==> config.mk <==
export PLATFORM = ihp-sg13g2
export DESIGN_NAME = mem_access_stage
export DESIGN_NICKNAME = d
export VERILOG_FILES = /design/src/rtl/mem_pkg.sv /design/src/rtl/mem_access_stage_load_align.sv /design/src/rtl/mem_access_stage.sv
export SDC_FILE = /design/constraint.sdc
export NUM_CORES = 1
export LEC_CHECK = 0
export ABC_AREA = 1
export CORE_MARGIN = 35
export CORE_UTILIZATION = 38
export DETAILED_ROUTE_END_ITERATION = 10
export DONT_BUFFER_PORTS = 1
export PLACE_DENSITY = 0.6
export SETUP_SLACK_MARGIN = 0.1
export SLEW_MARGIN = 10
export SYNTH_ARGS = -nofsm -noshare
export SYNTH_HDL_FRONTEND = slang
export SYNTH_HIERARCHICAL = 1
export SYNTH_SLANG_ARGS = --single-unit
==> constraint.sdc <==
create_clock -name clock -period 3.4 [get_ports clock]
set_input_delay 0.68 -clock clock [delete_from_list [all_inputs] [get_ports clock]]
set_output_delay 0.68 -clock clock [all_outputs]
set_load 0.02 [all_outputs]
==> src/rtl/mem_pkg.sv <==
`default_nettype none
// ============================================================================
// Module      : mem_pkg
// Description : Shared constants for the memory-access stage: EX/MEM bundle
//               bit positions, load/store variant codes, FSM state encoding.
// Revision    : 1.0 - initial release
// ============================================================================
package mem_pkg;

    localparam int c_BUNDLE_W   = 113;
    localparam int c_RD_LO      = 0;
    localparam int c_RD_HI      = 4;
    localparam int c_ALU_LO     = 5;
    localparam int c_ALU_HI     = 36;
    localparam int c_PC_LO      = 37;
    localparam int c_PC_HI      = 68;
    localparam int c_IS_LOAD    = 69;
    localparam int c_IS_STORE   = 70;
    localparam int c_IS_CALL    = 71;
    localparam int c_REG_WRITE  = 72;
    localparam int c_IS_AUIPC   = 73;
    localparam int c_RS2_LO     = 74;
    localparam int c_RS2_HI     = 105;
    localparam int c_BRANCH     = 106;
    localparam int c_LV_LO      = 107;
    localparam int c_LV_HI      = 109;
    localparam int c_SV_LO      = 110;
    localparam int c_SV_HI      = 112;

    localparam logic [2:0] c_LV_LB  = 3'b000;
    localparam logic [2:0] c_LV_LH  = 3'b001;
    localparam logic [2:0] c_LV_LW  = 3'b010;
    localparam logic [2:0] c_LV_LBU = 3'b100;
    localparam logic [2:0] c_LV_LHU = 3'b101;

    localparam logic [2:0] c_SV_SB  = 3'b000;
    localparam logic [2:0] c_SV_SH  = 3'b001;
    localparam logic [2:0] c_SV_SW  = 3'b010;

    localparam logic [1:0] c_SIZE_BYTE = 2'd0;
    localparam logic [1:0] c_SIZE_HALF = 2'd1;
    localparam logic [1:0] c_SIZE_WORD = 2'd2;

    typedef enum logic [0:0] {
        S_IDLE = 1'b0,
        S_WAIT = 1'b1
    } mem_state_t;

    // Unknown load codes are sized as bytes so they never count as misaligned.
    function automatic logic [1:0] f_access_size(input logic       is_store,
                                                 input logic [2:0] lv,
                                                 input logic [2:0] sv);
        logic [2:0] v;
        v = is_store ? sv : lv;
        if (v == c_LV_LW)
            return c_SIZE_WORD;
        else if (v == c_LV_LH || (!is_store && v == c_LV_LHU))
            return c_SIZE_HALF;
        else
            return c_SIZE_BYTE;
    endfunction

endpackage : mem_pkg
`default_nettype wire

==> src/rtl/mem_access_stage_load_align.sv <==
`default_nettype none
// ============================================================================
// Module      : load_align
// Description : Selects the addressed byte/half/word lane of a load response
//               and sign- or zero-extends it. Purely combinational.
// Revision    : 1.0 - initial release
// ============================================================================
module load_align
    import mem_pkg::*;
(
    input  logic [1:0]  i_addr_lo,
    input  logic [2:0]  i_variant,
    input  logic [31:0] i_rdata,
    output logic [31:0] o_data
);

    logic [7:0]  w_byte;
    logic [15:0] w_half;

    always_comb begin
        w_byte = i_rdata[7:0];
        case (i_addr_lo)
            2'd0:    w_byte = i_rdata[7:0];
            2'd1:    w_byte = i_rdata[15:8];
            2'd2:    w_byte = i_rdata[23:16];
            default: w_byte = i_rdata[31:24];
        endcase
        w_half = i_addr_lo[1] ? i_rdata[31:16] : i_rdata[15:0];
    end

    always_comb begin
        o_data = 32'd0;
        case (i_variant)
            c_LV_LB:  o_data = {{24{w_byte[7]}}, w_byte};
            c_LV_LH:  o_data = {{16{w_half[15]}}, w_half};
            c_LV_LW:  o_data = i_rdata;
            c_LV_LBU: o_data = {24'd0, w_byte};
            c_LV_LHU: o_data = {16'd0, w_half};
            default:  o_data = 32'd0;
        endcase
    end

endmodule : load_align
`default_nettype wire

==> src/rtl/mem_access_stage.sv <==
`default_nettype none
// ============================================================================
// Module      : mem_access_stage
// Description : Pipeline MEM stage: issues data-memory requests, stalls while
//               waiting, aligns loads and registers the MEM/WB word.
//               Optional macro MEM_MISALIGN_TRAP_EN traps misaligned accesses.
// Revision    : 1.0 - initial release
// ============================================================================
module mem_access_stage
    import mem_pkg::*;
(
    input  logic                  clock,
    input  logic                  reset,
    input  logic [c_BUNDLE_W-1:0] i_em_bundle,
    output logic                  o_dmem_req,
    output logic                  o_dmem_we,
    output logic [31:0]           o_dmem_addr,
    output logic [31:0]           o_dmem_wdata,
    output logic [3:0]            o_dmem_be,
    input  logic [31:0]           i_dmem_rdata,
    input  logic                  i_dmem_ready,
    output logic                  o_mem_stall,
    output logic [4:0]            o_mw_rd,
    output logic [31:0]           o_mw_wb_data,
    output logic                  o_mw_reg_write,
    output logic                  o_mw_should_branch,
    output logic                  o_mw_misalign
);

    logic [4:0]  w_rd;
    logic [31:0] w_alu;
    logic [31:0] w_pc;
    logic [31:0] w_rs2;
    logic [2:0]  w_lv;
    logic [2:0]  w_sv;
    logic        w_is_load;
    logic        w_is_store;
    logic        w_is_call;
    logic        w_reg_write;
    logic        w_branch;
    logic        w_store_ok;
    logic [1:0]  w_size;
    logic        w_trap;
    logic [31:0] w_addr;
    logic        w_mem_op;
    logic        w_req;
    logic [31:0] w_load_data;
    logic [31:0] w_wb_data;
    logic        w_unused_auipc;

    mem_state_t  r_state;
    logic [4:0]  r_mw_rd;
    logic [31:0] r_mw_wb_data;
    logic        r_mw_reg_write;
    logic        r_mw_should_branch;
    logic        r_mw_misalign;

    assign w_rd        = i_em_bundle[c_RD_HI:c_RD_LO];
    assign w_alu       = i_em_bundle[c_ALU_HI:c_ALU_LO];
    assign w_pc        = i_em_bundle[c_PC_HI:c_PC_LO];
    assign w_rs2       = i_em_bundle[c_RS2_HI:c_RS2_LO];
    assign w_lv        = i_em_bundle[c_LV_HI:c_LV_LO];
    assign w_sv        = i_em_bundle[c_SV_HI:c_SV_LO];
    assign w_is_store  = i_em_bundle[c_IS_STORE];
    assign w_is_load   = i_em_bundle[c_IS_LOAD] & ~w_is_store;
    assign w_is_call   = i_em_bundle[c_IS_CALL];
    assign w_reg_write = i_em_bundle[c_REG_WRITE];
    assign w_branch    = i_em_bundle[c_BRANCH];
    // AUIPC results already arrive on alu_result; the flag needs no handling.
    assign w_unused_auipc = i_em_bundle[c_IS_AUIPC];

    assign w_store_ok = (w_sv == c_SV_SB) || (w_sv == c_SV_SH) || (w_sv == c_SV_SW);
    assign w_size     = f_access_size(w_is_store, w_lv, w_sv);

`ifdef MEM_MISALIGN_TRAP_EN
    logic w_misaligned;
    assign w_misaligned = ((w_size == c_SIZE_HALF) && w_alu[0]) ||
                          ((w_size == c_SIZE_WORD) && (w_alu[1:0] != 2'b00));
    assign w_trap = (w_is_load | (w_is_store & w_store_ok)) & w_misaligned;
    assign w_addr = w_alu;
`else
    assign w_trap = 1'b0;
    always_comb begin
        w_addr = w_alu;
        if (w_size == c_SIZE_WORD)
            w_addr[1:0] = 2'b00;
        else if (w_size == c_SIZE_HALF)
            w_addr[0] = 1'b0;
    end
`endif

    assign w_mem_op = (w_is_load | (w_is_store & w_store_ok)) & ~w_trap;
    // Requests are masked during reset so nothing leaks out of an abandoned access.
    assign w_req    = ~reset & ((r_state == S_WAIT) | w_mem_op);

    assign o_dmem_req  = w_req;
    assign o_mem_stall = w_req & ~i_dmem_ready;
    assign o_dmem_we   = w_is_store;
    assign o_dmem_addr = w_addr;

    always_comb begin
        o_dmem_be    = 4'b1111;
        o_dmem_wdata = w_rs2;
        if (w_is_store) begin
            case (w_sv)
                c_SV_SB: begin
                    o_dmem_be    = 4'b0001 << w_addr[1:0];
                    o_dmem_wdata = {4{w_rs2[7:0]}};
                end
                c_SV_SH: begin
                    o_dmem_be    = 4'b0011 << w_addr[1:0];
                    o_dmem_wdata = {2{w_rs2[15:0]}};
                end
                default: begin
                    o_dmem_be    = 4'b1111;
                    o_dmem_wdata = w_rs2;
                end
            endcase
        end
    end

    load_align u_load_align (
        .i_addr_lo (w_addr[1:0]),
        .i_variant (w_lv),
        .i_rdata   (i_dmem_rdata),
        .o_data    (w_load_data)
    );

    always_comb begin
        if (w_is_load)
            w_wb_data = w_load_data;
        else if (w_is_call)
            w_wb_data = w_pc + 32'd4;
        else
            w_wb_data = w_alu;
    end

    always_ff @(posedge clock or posedge reset) begin
        if (reset) begin
            r_state            <= S_IDLE;
            r_mw_rd            <= 5'd0;
            r_mw_wb_data       <= 32'd0;
            r_mw_reg_write     <= 1'b0;
            r_mw_should_branch <= 1'b0;
            r_mw_misalign      <= 1'b0;
        end else begin
            case (r_state)
                S_IDLE: if (w_mem_op && !i_dmem_ready) r_state <= S_WAIT;
                S_WAIT: if (i_dmem_ready)              r_state <= S_IDLE;
                default:                               r_state <= S_IDLE;
            endcase

            if (o_mem_stall) begin
                r_mw_rd            <= 5'd0;
                r_mw_wb_data       <= 32'd0;
                r_mw_reg_write     <= 1'b0;
                r_mw_should_branch <= 1'b0;
                r_mw_misalign      <= 1'b0;
            end else begin
                r_mw_rd            <= w_rd;
                r_mw_wb_data       <= w_wb_data;
                r_mw_reg_write     <= w_reg_write & (w_rd != 5'd0) & ~w_is_store & ~w_trap;
                r_mw_should_branch <= w_branch;
                r_mw_misalign      <= w_trap;
            end
        end
    end

    assign o_mw_rd            = r_mw_rd;
    assign o_mw_wb_data       = r_mw_wb_data;
    assign o_mw_reg_write     = r_mw_reg_write;
    assign o_mw_should_branch = r_mw_should_branch;
    assign o_mw_misalign      = r_mw_misalign;

endmodule : mem_access_stage
`default_nettype wire
==> ihp-sg13g2_excerpts/config.mk <==
# Some lines of ihp-sg13g2/config.mk
# A value set with ?= is a default, which the design's own settings replace.
export DONT_USE_CELLS += \
sg13g2_lgcp_1 \
sg13g2_sighold \
sg13g2_slgcp_1 \
sg13g2_dfrbp_2
export CORE_MARGIN ?= 17.5
export PLACE_DENSITY ?= 0.65
export MIN_ROUTING_LAYER    ?= Metal2
export MAX_ROUTING_LAYER    ?= Metal5
==> ihp-sg13g2_excerpts/tech.lef <==
# Some lines of ihp-sg13g2/lef/sg13g2_tech.lef
LAYER Metal2
  TYPE ROUTING ;
  DIRECTION VERTICAL ;
  PITCH 0.48 ;
  WIDTH 0.20 ;
END Metal2
LAYER Metal3
  TYPE ROUTING ;
  DIRECTION HORIZONTAL ;
  PITCH 0.42 ;
  WIDTH 0.20 ;
END Metal3
LAYER Metal4
  TYPE ROUTING ;
  DIRECTION VERTICAL ;
  PITCH 0.48 ;
  WIDTH 0.20 ;
END Metal4
LAYER Metal5
  TYPE ROUTING ;
  DIRECTION HORIZONTAL ;
  PITCH 0.42 ;
  WIDTH 0.20 ;
END Metal5
# Some lines of ihp-sg13g2/lef/sg13g2_stdcell.lef
SITE CoreSite
  CLASS CORE ;
  SIZE 0.48 BY 3.78 ;
END CoreSite
==> ihp-sg13g2_excerpts/setRC.tcl <==
# Some lines of ihp-sg13g2/setRC.tcl
# kohm/um and pF/um, for estimates until the routed wires are extracted.
set_layer_rc -layer Metal2 -resistance 2.53519E-03 -capacitance 1.69121E-04
set_layer_rc -layer Metal3 -resistance 1.54329E-03 -capacitance 1.82832E-04
set_layer_rc -layer Metal4 -resistance 6.31424E-04 -capacitance 1.66454E-04
set_layer_rc -layer Metal5 -resistance 6.84051E-04 -capacitance 8.57431E-05
set_wire_rc -signal -resistance 2.07259E-03 -capacitance 1.73072E-04
set_wire_rc -clock -resistance 2.48603E-03 -capacitance 1.44812E-04
==> ihp-sg13g2_excerpts/cells.lib <==
/* Excerpt of the cell library that the flow read, with its values unchanged. Cells: for some kinds
   of gate, the type with the most total area after synthesis of run 1. It also covers part of the
   worst setup path after layout of run 1. Delay tables are given for some arcs of that path, cut to
   the rows and columns near its slews and loads. Other cells, attributes and tables are omitted. */
/* ihp-sg13g2/lib/sg13g2_stdcell_typ_1p20V_25C.lib */
library (sg13g2_stdcell_typ_1p20V_25C) {
  delay_model : table_lookup;
  capacitive_load_unit (1,pf);
  leakage_power_unit : "1pW";
  time_unit : "1ns";
  voltage_unit : "1V";
  nom_temperature : 25;
  nom_voltage : 1.2;
  operating_conditions (sg13g2_stdcell_typ_1p20V_25C) {
    process : 1;
    temperature : 25;
    voltage : 1.2;
  }
  lu_table_template (TIMING_DELAY_7x7ds1) {
    variable_1 : input_net_transition;
    variable_2 : total_output_net_capacitance;
  }
  cell (sg13g2_a21oi_1) {
    area : 9.072;
    pin (Y) {
      direction : "output";
      function : "!((A1*A2)+B1)";
      timing () {
        related_pin : "A1";
        timing_sense : negative_unate;
        timing_type : combinational;
        cell_rise (TIMING_DELAY_7x7ds1) {
          index_1 ("0.0186, 0.0966");
          index_2 ("0.001, 0.0234");
          values ( \
            "0.0469102, 0.178703", \
            "0.0726478, 0.211162" \
          );
        }
      }
    }
    pin (A1) {
      direction : "input";
      capacitance : 0.00301392;
    }
    pin (A2) {
      direction : "input";
      capacitance : 0.00304949;
    }
    pin (B1) {
      direction : "input";
      capacitance : 0.00287829;
    }
  }
  cell (sg13g2_buf_1) {
    area : 7.2576;
    cell_leakage_power : 110.317;
    pin (X) {
      direction : "output";
      function : "A";
    }
    pin (A) {
      direction : "input";
      capacitance : 0.00226339;
    }
  }
  cell (sg13g2_dfrbpq_1) {
    area : 48.9888;
    cell_leakage_power : 510.516;
    pin (Q) {
      direction : "output";
      function : "IQ";
    }
    pin (CLK) {
      direction : "input";
      capacitance : 0.00276968;
    }
    pin (D) {
      direction : "input";
      capacitance : 0.00141962;
    }
    pin (RESET_B) {
      direction : "input";
      capacitance : 0.00508666;
    }
    ff (IQ,IQN) {
      clear : "RESET_B'";
      clocked_on : "CLK";
      next_state : "D";
    }
  }
  cell (sg13g2_inv_1) {
    area : 5.4432;
    pin (Y) {
      direction : "output";
      function : "!(A)";
      timing () {
        related_pin : "A";
        timing_sense : negative_unate;
        timing_type : combinational;
        cell_fall (TIMING_DELAY_7x7ds1) {
          index_1 ("0.0186, 0.0966, 0.174");
          index_2 ("0.001, 0.0234");
          values ( \
            "0.0198838, 0.0721482", \
            "0.0396842, 0.11785", \
            "0.0504068, 0.151895" \
          );
        }
      }
    }
    pin (A) {
      direction : "input";
      capacitance : 0.00286745;
    }
  }
  cell (sg13g2_nand2_1) {
    area : 7.2576;
    cell_leakage_power : 81.2456;
    pin (Y) {
      direction : "output";
      function : "!(A*B)";
      timing () {
        related_pin : "A";
        timing_sense : negative_unate;
        timing_type : combinational;
        cell_rise (TIMING_DELAY_7x7ds1) {
          index_1 ("0.0186, 0.0966");
          index_2 ("0.001, 0.0234");
          values ( \
            "0.022718, 0.0868603", \
            "0.0437056, 0.129513" \
          );
        }
      }
    }
    pin (A) {
      direction : "input";
      capacitance : 0.00288593;
    }
    pin (B) {
      direction : "input";
      capacitance : 0.00297812;
    }
  }
  cell (sg13g2_nand2_2) {
    area : 10.8864;
    pin (Y) {
      direction : "output";
      function : "!(A*B)";
      timing () {
        related_pin : "A";
        timing_sense : negative_unate;
        timing_type : combinational;
        cell_fall (TIMING_DELAY_7x7ds1) {
          index_1 ("0.174, 0.3294, 0.6408");
          index_2 ("0.001, 0.0468, 0.078");
          values ( \
            "0.0604594, 0.205843, 0.277278", \
            "0.0763355, 0.262417, 0.345925", \
            "0.099341, 0.346731, 0.452737" \
          );
        }
      }
    }
    pin (A) {
      direction : "input";
      capacitance : 0.00559162;
    }
    pin (B) {
      direction : "input";
      capacitance : 0.00571313;
    }
  }
  cell (sg13g2_nand4_1) {
    area : 10.8864;
    pin (Y) {
      direction : "output";
      function : "!(A*B*C*D)";
      timing () {
        related_pin : "A";
        timing_sense : negative_unate;
        timing_type : combinational;
        cell_fall (TIMING_DELAY_7x7ds1) {
          index_1 ("0.0186, 0.0966, 0.174, 0.3294");
          index_2 ("0.001, 0.0234, 0.039");
          values ( \
            "0.0571422, 0.23621, 0.358715", \
            "0.0832838, 0.269501, 0.392465", \
            "0.101703, 0.302745, 0.426483", \
            "0.128065, 0.362824, 0.492718" \
          );
        }
      }
    }
    pin (A) {
      direction : "input";
      capacitance : 0.00287103;
    }
    pin (B) {
      direction : "input";
      capacitance : 0.00301034;
    }
    pin (C) {
      direction : "input";
      capacitance : 0.00302907;
    }
    pin (D) {
      direction : "input";
      capacitance : 0.00299934;
    }
  }
  cell (sg13g2_nor2_1) {
    area : 7.2576;
    cell_leakage_power : 82.9235;
    pin (Y) {
      direction : "output";
      function : "!(A+B)";
    }
    pin (A) {
      direction : "input";
      capacitance : 0.00304068;
    }
    pin (B) {
      direction : "input";
      capacitance : 0.00291906;
    }
  }
  cell (sg13g2_nor3_2) {
    area : 16.3296;
    pin (Y) {
      direction : "output";
      function : "!(A+B+C)";
      timing () {
        related_pin : "A";
        timing_sense : negative_unate;
        timing_type : combinational;
        cell_rise (TIMING_DELAY_7x7ds1) {
          index_1 ("0.0186, 0.0966");
          index_2 ("0.001, 0.0468");
          values ( \
            "0.0698204, 0.274513", \
            "0.0948904, 0.301871" \
          );
        }
      }
    }
    pin (A) {
      direction : "input";
      capacitance : 0.00575969;
    }
    pin (B) {
      direction : "input";
      capacitance : 0.0057518;
    }
    pin (C) {
      direction : "input";
      capacitance : 0.00557185;
    }
  }
  cell (sg13g2_o21ai_1) {
    area : 9.072;
    cell_leakage_power : 126.64;
    pin (Y) {
      direction : "output";
      function : "!((A1+A2)*B1)";
    }
    pin (A1) {
      direction : "input";
      capacitance : 0.00337155;
    }
    pin (A2) {
      direction : "input";
      capacitance : 0.0033406;
    }
    pin (B1) {
      direction : "input";
      capacitance : 0.00320963;
    }
  }
}
Word-level counts from Yosys, hierarchy flattened
Index checks and enable logic that the tools add are counted.
{"block": "classes", "addsub": 1, "eq_ne": 13, "n_shift": 2, "n_mux": 22, "n_bitwise": 12, "reduce_logical": 11}
{"cell": "32-bit one-hot mux with 5 select lines", "n": 1}
{"cell": "32-bit two-way mux", "n": 4}
{"cell": "32-bit one-hot mux with 2 select lines", "n": 1}
{"cell": "32-bit by 3-bit adder with 32-bit output, second input constant", "n": 1}
{"cell": "8-bit one-hot mux with 3 select lines", "n": 1}
{"cell": "16-bit two-way mux", "n": 1}
{"cell": "3-bit by 1-bit equality test with 1-bit output, second input constant", "n": 3}
{"cell": "3-bit by 2-bit equality test with 1-bit output, second input constant", "n": 3}
{"cell": "3-bit equality test, second input constant", "n": 3}
{"cell": "1-bit two-way mux", "n": 8}
{"cell": "4-bit one-hot mux with 2 select lines", "n": 1}
{"cell": "1-bit AND", "n": 6}
{"cell": "3-bit logical NOT", "n": 2}
{"cell": "5-bit two-way mux", "n": 1}
{"cell": "5-bit nonzero test", "n": 1}
{"cell": "2-bit by 1-bit equality test with 1-bit output, second input constant", "n": 2}
{"cell": "2-bit equality test, second input constant", "n": 2}
{"cell": "4-bit two-way mux", "n": 1}
{"cell": "1-bit inverter", "n": 4}
{"cell": "1-bit by 2-bit left shift with 4-bit output, first input constant", "n": 1}
{"cell": "2-bit by 2-bit left shift with 4-bit output, first input constant", "n": 1}
{"cell": "1-bit logical OR", "n": 3}
{"cell": "3-bit two-way mux", "n": 1}
{"cell": "1-bit logical AND", "n": 2}
{"cell": "other kinds (5)", "n": 7}
{"block": "totals", "ff_bits": 40, "output_inout_bits": 111, "word_cells": 66}

Logic depth before layout (Yosys ltp)
Gate-level depths: netlist of run 1.
{"block": "logic_depth", "depth_word": 14, "mapped_depth": 18, "mapped_depth_nobuf": 16}

By module
The synthesis of run 1 kept the hierarchy.
{"module": "mem_access_stage", "n_inst": 1, "cells_each": 427, "area_per_inst_um2": 5247.2, "seq_area_each_um2": 1959.6}
{"module": "load_align", "n_inst": 1, "cells_each": 158, "area_per_inst_um2": 1400.7, "seq_area_each_um2": 0.0}

Worst setup path after synthesis of run 1
Ideal clock, no wire load.
{"block": "synth_path", "kind": "in2out", "start": "input port reset", "end": "output port o_mem_stall", "arrival_time_ns": 1.991, "slack_ns": 0.729, "cell_stages": 4, "path_buffers": 1, "path_cell_list": "inv_1 -> nand2_1 -> inv_1 -> buf_1"}
{"block": "synth_between", "elab_chain_len": 3}
{"element": "from (decl)", "line_no": "mem_access_stage.sv:13", "source": "input logic reset,"}
{"element": "1-bit inverter", "line_no": "mem_access_stage.sv:94", "source": "assign w_req = ~reset & ((r_state == S_WAIT) | w_mem_op);"}
{"element": "1-bit AND", "line_no": "mem_access_stage.sv:94"}
{"element": "1-bit AND", "line_no": "mem_access_stage.sv:97", "source": "assign o_mem_stall = w_req & ~i_dmem_ready;"}
{"element": "to (decl)", "line_no": "mem_access_stage.sv:22", "source": "output logic o_mem_stall,"}
Every way passes these cells.

Worst setup path in the final report of run 1
{"block": "layout_path", "start": "input port i_em_bundle[41]", "end": "register r_mw_wb_data[31] (netlist: o_mw_wb_data[31])"}
{"block": "layout_between", "elab_chain_len": 4}
{"element": "from (decl)", "line_no": "mem_access_stage.sv:14", "source": "input logic [c_BUNDLE_W-1:0] i_em_bundle,"}
{"element": "32-bit by 3-bit adder with 32-bit output", "line_no": "mem_access_stage.sv:133", "source": "w_wb_data = w_pc + 32'd4;"}
{"element": "32-bit two-way mux", "line_no": "mem_access_stage.sv:132", "source": "else if (w_is_call)"}
{"element": "32-bit two-way mux", "line_no": "mem_access_stage.sv:130", "source": "if (w_is_load)"}
{"element": "32-bit two-way mux", "line_no": "mem_access_stage.sv:153", "source": "if (o_mem_stall) begin"}
{"element": "to (signal assigned)", "line_no": "mem_access_stage.sv:161", "source": "r_mw_wb_data <= w_wb_data;"}
{"element": "to (decl)", "line_no": "mem_access_stage.sv:53", "source": "logic [31:0] r_mw_wb_data;"}
Every way passes these cells.

The excerpt's cells in the synthesized netlist of run 1
{"cell": "dfrbpq_1", "n": 40, "area_um2": 1959.6}
{"cell": "nand2_1", "n": 114, "area_um2": 827.4}
{"cell": "nor2_1", "n": 62, "area_um2": 450.0}
{"cell": "o21ai_1", "n": 47, "area_um2": 426.4}
{"cell": "buf_1", "n": 56, "area_um2": 406.4}
{"cell": "inv_1", "n": 69, "area_um2": 375.6}
{"cell": "a21oi_1", "n": 38, "area_um2": 344.7}
{"cell": "nand2_2", "n": 10, "area_um2": 108.9}
{"cell": "nor3_2", "n": 5, "area_um2": 81.6}
{"cell": "nand4_1", "n": 4, "area_um2": 43.5}
{"cell": "other types (22)", "n": 140, "area_um2": 1623.8}
{"cell": "all cells", "n": 585, "area_um2": 6647.9}

Cell delays on the worst setup path of the routed design of run 1
Loads are pin plus wire capacitance. Wire resistance can move a delay away from a plain table lookup.
{"block": "layout_path_start", "kind": "in2reg", "port_arrival_ns": 0.6800}
{"cell": "inv_1", "arc": "A to Y", "edge_in_out": "rise to fall", "input_wire_delay_ns": 0.0002, "in_slew_ns": 0.0004, "load_cap_pF": 0.0102, "arc_delay_ns": 0.0342}
{"cell": "nor3_2", "arc": "A to Y", "edge_in_out": "fall to rise", "input_wire_delay_ns": 0.0000, "in_slew_ns": 0.0328, "load_cap_pF": 0.0201, "arc_delay_ns": 0.1598}
{"cell": "nand4_1", "arc": "A to Y", "edge_in_out": "rise to fall", "input_wire_delay_ns": 0.0006, "in_slew_ns": 0.1566, "load_cap_pF": 0.0142, "arc_delay_ns": 0.2142}
{"cell": "nor3_2", "arc": "C to Y", "edge_in_out": "fall to rise", "input_wire_delay_ns": 0.0001, "in_slew_ns": 0.1971, "load_cap_pF": 0.0146, "arc_delay_ns": 0.1567}
{"cell": "nand4_1", "arc": "A to Y", "edge_in_out": "rise to fall", "input_wire_delay_ns": 0.0001, "in_slew_ns": 0.1436, "load_cap_pF": 0.0202, "arc_delay_ns": 0.2615}
{"cell": "nor3_2", "arc": "C to Y", "edge_in_out": "fall to rise", "input_wire_delay_ns": 0.0003, "in_slew_ns": 0.2561, "load_cap_pF": 0.0175, "arc_delay_ns": 0.1842}
{"cell": "nand4_1", "arc": "A to Y", "edge_in_out": "rise to fall", "input_wire_delay_ns": 0.0001, "in_slew_ns": 0.1678, "load_cap_pF": 0.0158, "arc_delay_ns": 0.2326}
{"cell": "nor3_2", "arc": "C to Y", "edge_in_out": "fall to rise", "input_wire_delay_ns": 0.0002, "in_slew_ns": 0.2151, "load_cap_pF": 0.0302, "arc_delay_ns": 0.2418}
{"cell": "nand4_1", "arc": "A to Y", "edge_in_out": "rise to fall", "input_wire_delay_ns": 0.0008, "in_slew_ns": 0.2370, "load_cap_pF": 0.0214, "arc_delay_ns": 0.3074}
{"cell": "nor3_2", "arc": "C to Y", "edge_in_out": "fall to rise", "input_wire_delay_ns": 0.0003, "in_slew_ns": 0.2857, "load_cap_pF": 0.0206, "arc_delay_ns": 0.2083}
{"cell": "nand2_2", "arc": "A to Y", "edge_in_out": "rise to fall", "input_wire_delay_ns": 0.0003, "in_slew_ns": 0.1904, "load_cap_pF": 0.0080, "arc_delay_ns": 0.0848}
{"cell": "nand2_1", "arc": "A to Y", "edge_in_out": "fall to rise", "input_wire_delay_ns": 0.0000, "in_slew_ns": 0.0620, "load_cap_pF": 0.0038, "arc_delay_ns": 0.0437}
{"cell": "nand3_1", "arc": "A to Y", "edge_in_out": "rise to fall", "input_wire_delay_ns": 0.0000, "in_slew_ns": 0.0335, "load_cap_pF": 0.0038, "arc_delay_ns": 0.0662}
{"cell": "a21oi_1", "arc": "A1 to Y", "edge_in_out": "fall to rise", "input_wire_delay_ns": 0.0000, "in_slew_ns": 0.0571, "load_cap_pF": 0.0028, "arc_delay_ns": 0.0706}
{"block": "layout_path_end", "arrival_time_ns": 2.9494, "required_ns": 3.4966, "slack_ns": 0.5471}

==> run metrics, run 1 <==
status=complete, no violations; synthesized instance count=between 500 and 600; final wirelength=between 20000 and 25000 µm; CP top delay family=simple AND/OR/NAND/NOR gates; root buf cell=buf_4; routed vias=about 3800; die area=0.0409 mm²; final slew viol count=0; Ys Warns=4; Post-CTS Hold Fix Bufs=0; Inserted Clock Buffers=9; dpl cells=approximately 570; CP Max Fanout=7; CP required=between 3000 and 4000 ps; remaining antenna violation count=0; Metal3 WL=roughly 11000 µm; Post-Route Utilization=about two fifths; Tapcells=0; CTS tree=built; Sw Ratio=between 20% and 30%; PnR worst setup slack=547 ps; pre-CTS setup slack=roughly 360 ps; DRC=0; Core ar.=approximately 0.017 mm²; H-tree levels=3; count of input and output buffers=0; synth top area cells=dfrbpq_1, nand2_1, nor2_1; num ports=around 260; Post-CTS Setup Inserts=0; PwrDens=174 mW/mm²; DIE HEIGHT=just over 200 µm; VDD IR max=roughly 4100 µV; Metal4 routed WL=501 µm; count leader, synth=nand2_1; class of the worst hold path=reg -> reg; Cell Int Power=0.852 mW; worst hold margin=about 490 ps; period utilization=83.9%; Critical Path AT=just under 3000 ps; # nets final=between 700 and 800; critical path's slowest cell=nand4_1; crit-path cells=inv_1 > nor3_2 > nand4_1 > nor3_2 > nand4_1 > nor3_2 > nand4_1 > nor3_2 > nand4_1 > nor3_2 > nand2_2 > nand2_1 > nand3_1 > a21oi_1; gp weighted congestion=a little under 0.6; number of global-route vias before repair=3685; Max Cap Viol=0; Synth area leader=dfrbpq_1; CP Class=in -> reg; Fin. Hold Viols=0; Worst setup SP type=input port; Power, Total=between 1 and 1.5 mW; first-pass GRT wire length=~33000 µm; Sequential Power Share=about two thirds; Initial Util=about two fifths; top cell type's share of synthesized area=29.5%; synth unique cells=32; clk_skew=between 7 and 8 ps; Clock Latency Late Sink=around 220 ps; register area share after synthesis=between 20% and 30%; Post-Syn Nets=733; combinational power share=about 17%; post-DP HPWL=21600 µm; Final Critical Period=~2900 ps; initial antenna violation count=0; Psw=roughly 0.28 mW; fmax=about 0.35 GHz; Worst setup EP type=flop; DRT Metal2 WL=roughly 12000 µm; n_diodes=0; RSZ-0062 raised after global routing=no; GRT Util Overall=7.51%; Worst slew margin=80.3%; wire per inst=about 42 µm; layout cell share with drive strength beyond 1=under 10%; area post-placement=0.00640 mm²; top cells by count, synth=nand2_1, inv_1, nor2_1; Final Setup Violations=0; crit path buf inv count=1; largest net degree at the start of global routing=14; P&R area growth vs syn=-1.80%; # resized after CTS=0; Finished Cell Area=between 0.006 and 0.007 mm²; Die Wd=slightly above 200 µm; max-fanout violation count=0; Mapped Avg Cell Area=between 10 and 15 µm²; Clock Path Buffers=2; GRT Residual Overflow=0; Detailed Route Iter0 Violations=approximately 260; Finished Layout Cells=about 580; drt via density=between 6 and 7; static leakage=approximately 670 nW; CTS sink cnt=40; clock group share of total power=between 15 and 20%; register bit total from synthesis=40; drt pass-1 iters=4; Post-Syn Area=0.00665 mm²; total negative setup slack=0 ps; # rows=34; Worst path most repeated cell=nor3_2; clock slew at reported path FFs=40 ps; max incr delay on CP=~310 ps; Worst Tran Pin Value=approximately 490 ps; Primary FF master, synth=dfrbpq_1
## cell families (layout without fill, tap and decap cells)
| kind of cell | after synthesis | count (layout) | synth area share [%] |
|---|---|---|---|
| and+or+nand+nor | 282 | 282 | 34.8 |
| buffers and inverters | 136 | 126 | 14.9 |
| AOI/OAI and AO/OA | 114 | 114 | 17.7 |
| DFF | 40 | 40 | 29.5 |
| muxes | 8 | 8 | 2.18 |
| xor gates and xnor gates | 4 | 4 | 0.873 |
| other | 1 | 1 | 0.109 |
## sequential cells by signal, indices dropped and copies added (netlist names)
signal / cells
o_mw_rd: 5
r_state: 1
o_mw_should_branch: 1
o_mw_reg_write: 1
o_mw_wb_data: 32
## area by class of cell
class | count | area, µm²
Sequential cell | 40 | 1960
Inverter | 71 | 405
Tie cell | 1 | 7.26
Timing Repair Buffer | 46 | 334
Fill cell | 1136 | 10400
Clock buffer | 9 | 131
Multi-Input combinational cell | 408 | 3690
## routing by layer
metal | share of wire, % | vias to the layer above | global-route usage (%)
Metal5 | 0 | - | 0
Metal4 | 2.1 | 0 | 0.0732
Metal3 | 46 | 111 | 12.4
Metal2 | 52 | 1806 | 18.1
Metal1 | - | 1897 | -
## worst paths after layout
check	endpoint	cells after the start	slack [ps]	from
max in group asynchronous	o_mw_should_branch$_DFF_PP0_	5	1740	reset
worst min register to register	r_state$_DFF_PP0_	2	490	r_state$_DFF_PP0_
worst min-delay path	r_state$_DFF_PP0_	2	490	r_state$_DFF_PP0_
min in group asynchronous	o_mw_wb_data[2]$_DFF_PP0_	1	730	reset
worst max register to register	o_mw_wb_data[23]$_DFF_PP0_	8	1670	r_state$_DFF_PP0_
worst max-delay path	o_mw_wb_data[31]$_DFF_PP0_	14	550	i_em_bundle[41]
## power by group through the flow
| stage | Sequential, mW | Combinational (mW) | Clock (mW) |
|---|---|---|---|
| 6_report | 0.736 | 0.198 | 0.201 |
| 5_1_grt | 0.741 | 0.221 | 0.228 |
| 4_1_cts | 0.739 | 0.199 | 0.209 |
| 3_5_place_dp | 0.746 | 0.198 | 0 |
| 3_3_place_gp | 0.746 | 0.194 | 0 |
| 2_1_floorplan | 0.731 | 0.182 | 0 |
## layout by cell type (no fill, tap or decap), types with 20 or more instances in the layout
master | synthesis | layout
nand2_1 | 114 | 114
inv_1 | 69 | 69
nor2_1 | 62 | 62
o21ai_1 | 47 | 47
buf_1 | 56 | 46
dfrbpq_1 | 40 | 40
a21oi_1 | 38 | 38
nand3_1 | 34 | 34
nor3_1 | 32 | 32
a221oi_1 | 20 | 20
## worst min-delay path, stage by stage (launching register included)
cell and delay (ps):
dfrbpq_1 180, nor4_1 50, nor2_1 160
Power figures use the tool's default switching activity.
==> run 2: changes to the inputs <==
==> constraint.sdc (replaced) <==
create_clock -name clock -period 3 [get_ports clock]
set_input_delay 0.6 -clock clock [delete_from_list [all_inputs] [get_ports clock]]
set_output_delay 0.6 -clock clock [all_outputs]
set_load 0.02 [all_outputs]
==> run 2 against run 1 <==
Against the previous run:
- die area did not move
- flip-flop and latch count stayed put
- via count grew 0.31%
- clock-buffer cell count did not move
- critical endpoint unchanged
==> run metrics, run 2 (synthesis results as in run 1) <==
status=complete, no violations; # nets final=between 700 and 800; # rows=34; DRC=0; Final Critical Period=~2600 ps; Clock Path Buffers=2; Final Setup Violations=0; final wirelength=around 24000 µm; Worst setup SP type=input port; Tapcells=0; # resized after CTS=0; die area=0.0409 mm²; period utilization=between 80% and 90%; Initial Util=39.2%; multi-input combinational cell area=between 0.003 and 0.004 mm²; R2R depth=7; GRT Residual Overflow=0; routed vias=between 3000 and 4000; Critical Path AT=about 2700 ps; gr busiest metal=Metal2; Max Cap Viol=0; number of global-route vias before repair=about 3600; dpl cells=around 570; r2r endpoint=o_mw_wb_data[23]$_DFF_PP0_; n_diodes=0; num ports=around 260; Worst Tran Pin Value=around 590 ps; Core ar.=~0.017 mm²; register area=around 0.0020 mm²; CP required=3110 ps; Metal3 Use GR=around 12%; count of input and output buffers=0; largest net degree at the start of global routing=14; pre-CTS setup slack=roughly 180 ps; hold depth=1; post-DP HPWL=roughly 22000 µm; drt pass-1 iters=5; RSZ-0062 raised after global routing=no; Worst setup EP type=flop; Post-CTS Hold Fix Bufs=0; Finished Layout Cells=about 580; GRT Util Overall=approximately 7.6%; H-tree levels=3; remaining antenna violation count=0; final slew viol count=0; max FFs per register=32; Clock Latency Late Sink=approximately 230 ps; Post-CTS Setup Inserts=0; first-pass GRT wire length=approximately 33000 µm; max-fanout violation count=0; total negative setup slack=0 ps; min-delay src=i_em_bundle[106]; static leakage=667 nW; CP Class=in -> reg; R2R Setup Slk=between 1000 and 1500 ps; wire per inst=roughly 42 µm; VDD IR max=approximately 2600 µV; initial antenna violation count=0; root buf cell=buf_4; gp weighted congestion=between 0.5 and 0.6; most frequent cells in the layout=nand2_1, inv_1, nor2_1, o21ai_1, buf_1; Detailed Route Iter0 Violations=approximately 270; P&R area growth vs syn=-1.75%; Fin. Hold Viols=0; CP Max Fanout=4; Die Wd=202 µm; PwrDens=a little under 200 mW/mm²; class of the worst hold path=in -> reg; clk_skew=3.85 ps; Metal4 GRT Util=less than 1%; filler cell count=1152; CTS tree=built; commonest non-fill, non-tap cell in the layout=nand2_1; Crit Reg-Reg Startpoint=r_state$_DFF_PP0_; Metal2 global-route usage=about a fifth; hold path endpoint=o_mw_should_branch$_DFF_PP0_; layout cell share with drive strength beyond 1=5.22%; Inserted Clock Buffers=9; Worst slew margin=approximately 77%; drt via density=6.65; PnR worst setup slack=around 380 ps; clock slew at reported path FFs=about 40 ps; CTS sink cnt=40; DIE HEIGHT=between 200 and 250 µm; fmax=0.382 GHz
run 2: critical path, stage by stage:
cell	delay, ps
inv_1	40
nor3_2	160
nand4_1	230
nor3_2	170
nand4_1	270
nor3_2	140
nand4_1	240
nor3_2	170
nand4_1	240
nor3_2	200
nand2_2	80
nand2_1	40
nand3_1	70
a21oi_1	70
run 2: cell type report:
cell class / instances / share of cell area [%]
Multi-Input combinational cell: 408 / 56.5
Sequential cell: 40 / 30.0
Inverter: 71 / 6.19
Tie cell: 1 / 0.111
Clock buffer: 9 / 2.00
Timing Repair Buffer: 46 / 5.17
run 2: power breakdown:
part / switching (mW) / internal [mW] / total, mW
registers: 0.0546 / 0.780 / 0.835
clock network: 0.120 / 0.110 / 0.231
logic: 0.148 / 0.0758 / 0.224
run 2: routing by layer:
metal	part of all wire (%)	vias up	routed length [µm]
Metal3	46	135	11000
Metal1	-	1896	-
Metal2	51	1793	12500
Metal4	3.1	2	744
Metal5	0.0041	-	1
run 2: through the flow:
step                hold slack (ps)  instance area, µm²  util (%)  power [mW]
floorplan                       350                6650         -        1.03
global placement                565                6400      37.7        1.07
detailed placement              559                6400      37.7        1.07
CTS                             440                6530      38.5        1.30
global route                    428                6530      38.5        1.34
finish                          452                6530      38.5        1.29
run 2: worst max-delay path by stage:
stage | endpoint | startpoint | slack, ps
finish | o_mw_wb_data[31]$_DFF_PP0_ | i_em_bundle[41] | 380
global route | o_mw_wb_data[31]$_DFF_PP0_ | i_em_bundle[41] | 170
CTS | o_mw_wb_data[31]$_DFF_PP0_ | i_em_bundle[41] | 420
detailed placement | o_mw_wb_data[31]$_DFF_PP0_ | i_em_bundle[41] | 180
global placement | o_mw_wb_data[31]$_DFF_PP0_ | i_em_bundle[41] | 280
floorplan | o_mem_stall | reset | 490
==> run 3: changes to the inputs <==
--- a/config.mk
+++ b/config.mk
@@ -10,10 +10,9 @@
 export CORE_UTILIZATION = 38
 export DETAILED_ROUTE_END_ITERATION = 10
 export DONT_BUFFER_PORTS = 1
-export PLACE_DENSITY = 0.6
+export PLACE_DENSITY = 0.61
 export SETUP_SLACK_MARGIN = 0.1
 export SLEW_MARGIN = 10
 export SYNTH_ARGS = -nofsm -noshare
 export SYNTH_HDL_FRONTEND = slang
-export SYNTH_HIERARCHICAL = 1
 export SYNTH_SLANG_ARGS = --single-unit
==> run 3 against run 2 <==
Against the previous run:
- combinational power down 10%
- first-iteration DRC count up 26%
- total power down 1.5%
- clock-buffer cell count unchanged
- via count down 11%
- non-clock buffer count down 2
- final area down 8.3%
- critical endpoint unchanged
==> run metrics, run 3 <==
Clock Latency Late Sink=between 200 and 250 ps; gp weighted congestion=0.640; synth top area cells=dfrbpq_1, buf_1, a21oi_1; initial antenna violation count=0; final slew viol count=0; Primary FF master, synth=dfrbpq_1; class of the worst hold path=reg -> reg; worst hold margin=about 380 ps; register area share after synthesis=roughly 32%; DRT Metal2 WL=between 10000 and 15000 µm; layout cell share with drive strength beyond 1=under 10%; DIE HEIGHT=196 µm; Post-Syn Nets=between 600 and 700; CTS tree=built; routed vias=roughly 3400; Worst setup EP type=flop; Worst Tran Pin Value=490 ps; top cell type's share of synthesized area=32.5%; Crit Reg-Reg Startpoint=r_state$_DFF_PP0_; Metal3 WL=10600 µm; crit path from=i_em_bundle[41]; final wirelength=22400 µm; root buf cell=buf_4; Worst setup SP type=input port; synthesized instance count=about 500; total negative setup slack=0 ps; RSZ-0062 raised after global routing=no; Mapped Avg Cell Area=between 10 and 15 µm²; CP required=roughly 3100 ps; Max Cap Viol=0; # nets final=about 640; drt pass-1 iters=4; Ys Warns=1; die area=roughly 0.038 mm²; synth unique cells=27; num ports=259; hold depth=2; VDD IR max=5500 µV; Worst slew margin=around four fifths; largest net degree at the start of global routing=22; # resized after CTS=0; Finished Cell Area=between 0.005 and 0.006 mm²; register bit total from synthesis=40; most frequent cells in the layout=inv_1, nor2_1, a21oi_1, buf_1, o21ai_1; Metal3 Use GR=12.5%; Synth area leader=dfrbpq_1; top cells by count, synth=buf_1, inv_1, nor2_1; R2R depth=7; Inserted Clock Buffers=9; CTS sink cnt=40; Metal4 routed WL=roughly 670 µm; Final Critical Period=around 2600 ps; Fin. Hold Viols=0; H-tree levels=3; DRC=0; # rows=32; Clock Path Buffers=2; GRT Util Overall=roughly 7.4%; Die Wd=196 µm; post-DP HPWL=19900 µm; commonest non-fill, non-tap cell in the layout=inv_1; PwrDens=about 210 mW/mm²; drt via density=just over 7; number of global-route vias before repair=around 3400; Metal2 global-route usage=between 10% and 20%; CP Max Fanout=7; Tapcells=0; first-pass GRT wire length=between 20000 and 30000 µm; Critical Path AT=2760 ps; max FFs per register=32; Core ar.=roughly 0.015 mm²; gr busiest metal=Metal2; period utilization=88.3%; remaining antenna violation count=0; GRT Residual Overflow=0; n_diodes=0; count leader, synth=buf_1; count of input and output buffers=0; Post-Syn Area=0.00604 mm²; Initial Util=between 30 and 40%; max-fanout violation count=0; status=complete, no violations; CP Class=in -> reg; min-delay src=r_state$_DFF_PP0_; Post-CTS Hold Fix Bufs=0; clk_skew=between 9 and 10 ps; Metal4 GRT Util=less than 1%; fmax=around 0.38 GHz; Detailed Route Iter0 Violations=between 300 and 400; Final Setup Violations=0; P&R area growth vs syn=-0.721%; clock slew at reported path FFs=50 ps; area post-placement=approximately 0.0059 mm²; Post-CTS Setup Inserts=0; static leakage=590 nW; wire per inst=46.1 µm; Post-Route Utilization=roughly 40%
-- run 3: cell types whose count changed after synthesis, moves of 4 or more --
cell and delta:
nor3_1 -6, inv_1 -9, mux2_1 +7, nand2_2 -10
nand3_1 -15, nor2_1 -15, nand2b_1 +4, nor2b_1 +10
a21oi_1 +8, nand2_1 -80, a22oi_1 +15, and2_1 +5
o21ai_1 -4, buf_1 +10
-- run 3: area by class of cell --
type | count | area [µm²]
multi-input combinational | 331 | 3250
sequential | 40 | 1960
fill | 1005 | 9220
clock buffer | 9 | 131
tie | 1 | 7.26
timing repair buffer | 44 | 319
inverter | 60 | 327
-- run 3: cell families (layout without fill, tap and decap cells) --
| logic type | after synthesis | count (layout) | share of synthesized area (%) |
|---|---|---|---|
| xor+xnor | 3 | 3 | 0.721 |
| mux | 15 | 15 | 4.51 |
| compound gates | 131 | 131 | 22.4 |
| simple gates | 182 | 182 | 26.2 |
| buf+inv | 127 | 113 | 13.6 |
| flops | 40 | 40 | 32.5 |
| other cells | 1 | 1 | 0.120 |
-- run 3: per-layer routing --
metal / up-vias / part of all wire (%)
Metal1: 1666 / -
Metal2: 1653 / 50
Metal3: 98 / 47
Metal4: 2 / 3.0
Metal5: - / 0.0045
-- run 3: per-stage QoR --
step	power, mW	std cells	worst slack (ps)
after floorplan	1.01	499	229
after global placement	1.04	476	228
after detailed placement	1.04	476	125
after CTS	1.28	485	376
after global routing	1.32	485	110
final	1.27	485	350
-- run 3: critical path, cell delays in order --
cell and delay, ps:
nand3_1 120, nor3_2 110, nand4_1 170, nor3_2 170, nand4_1 170, nor3_2 130, nand4_1 230, nor3_2 160
nand4_1 250, nor3_2 260, nand3_1 170, nand2b_2 50, nand3_1 90, a21oi_2 70
-- run 3: power by group --
| part | switching [mW] | internal (mW) | total (mW) |
|---|---|---|---|
| combinational | 0.129 | 0.0713 | 0.201 |
| sequential | 0.0540 | 0.779 | 0.833 |
| clock | 0.126 | 0.110 | 0.236 |
-- run 3: worst paths after layout --
path,endpoint,slack (ps)
worst max-delay path,o_mw_wb_data[31]$_DFF_PP0_,350
min in group asynchronous,o_mw_wb_data[23]$_DFF_PP0_,650
worst min register to register,r_state$_DFF_PP0_,380
worst min-delay path,r_state$_DFF_PP0_,380
worst max register to register,o_mw_wb_data[3]$_DFF_PP0_,1420
max in group asynchronous,o_mw_wb_data[15]$_DFF_PP0_,1790
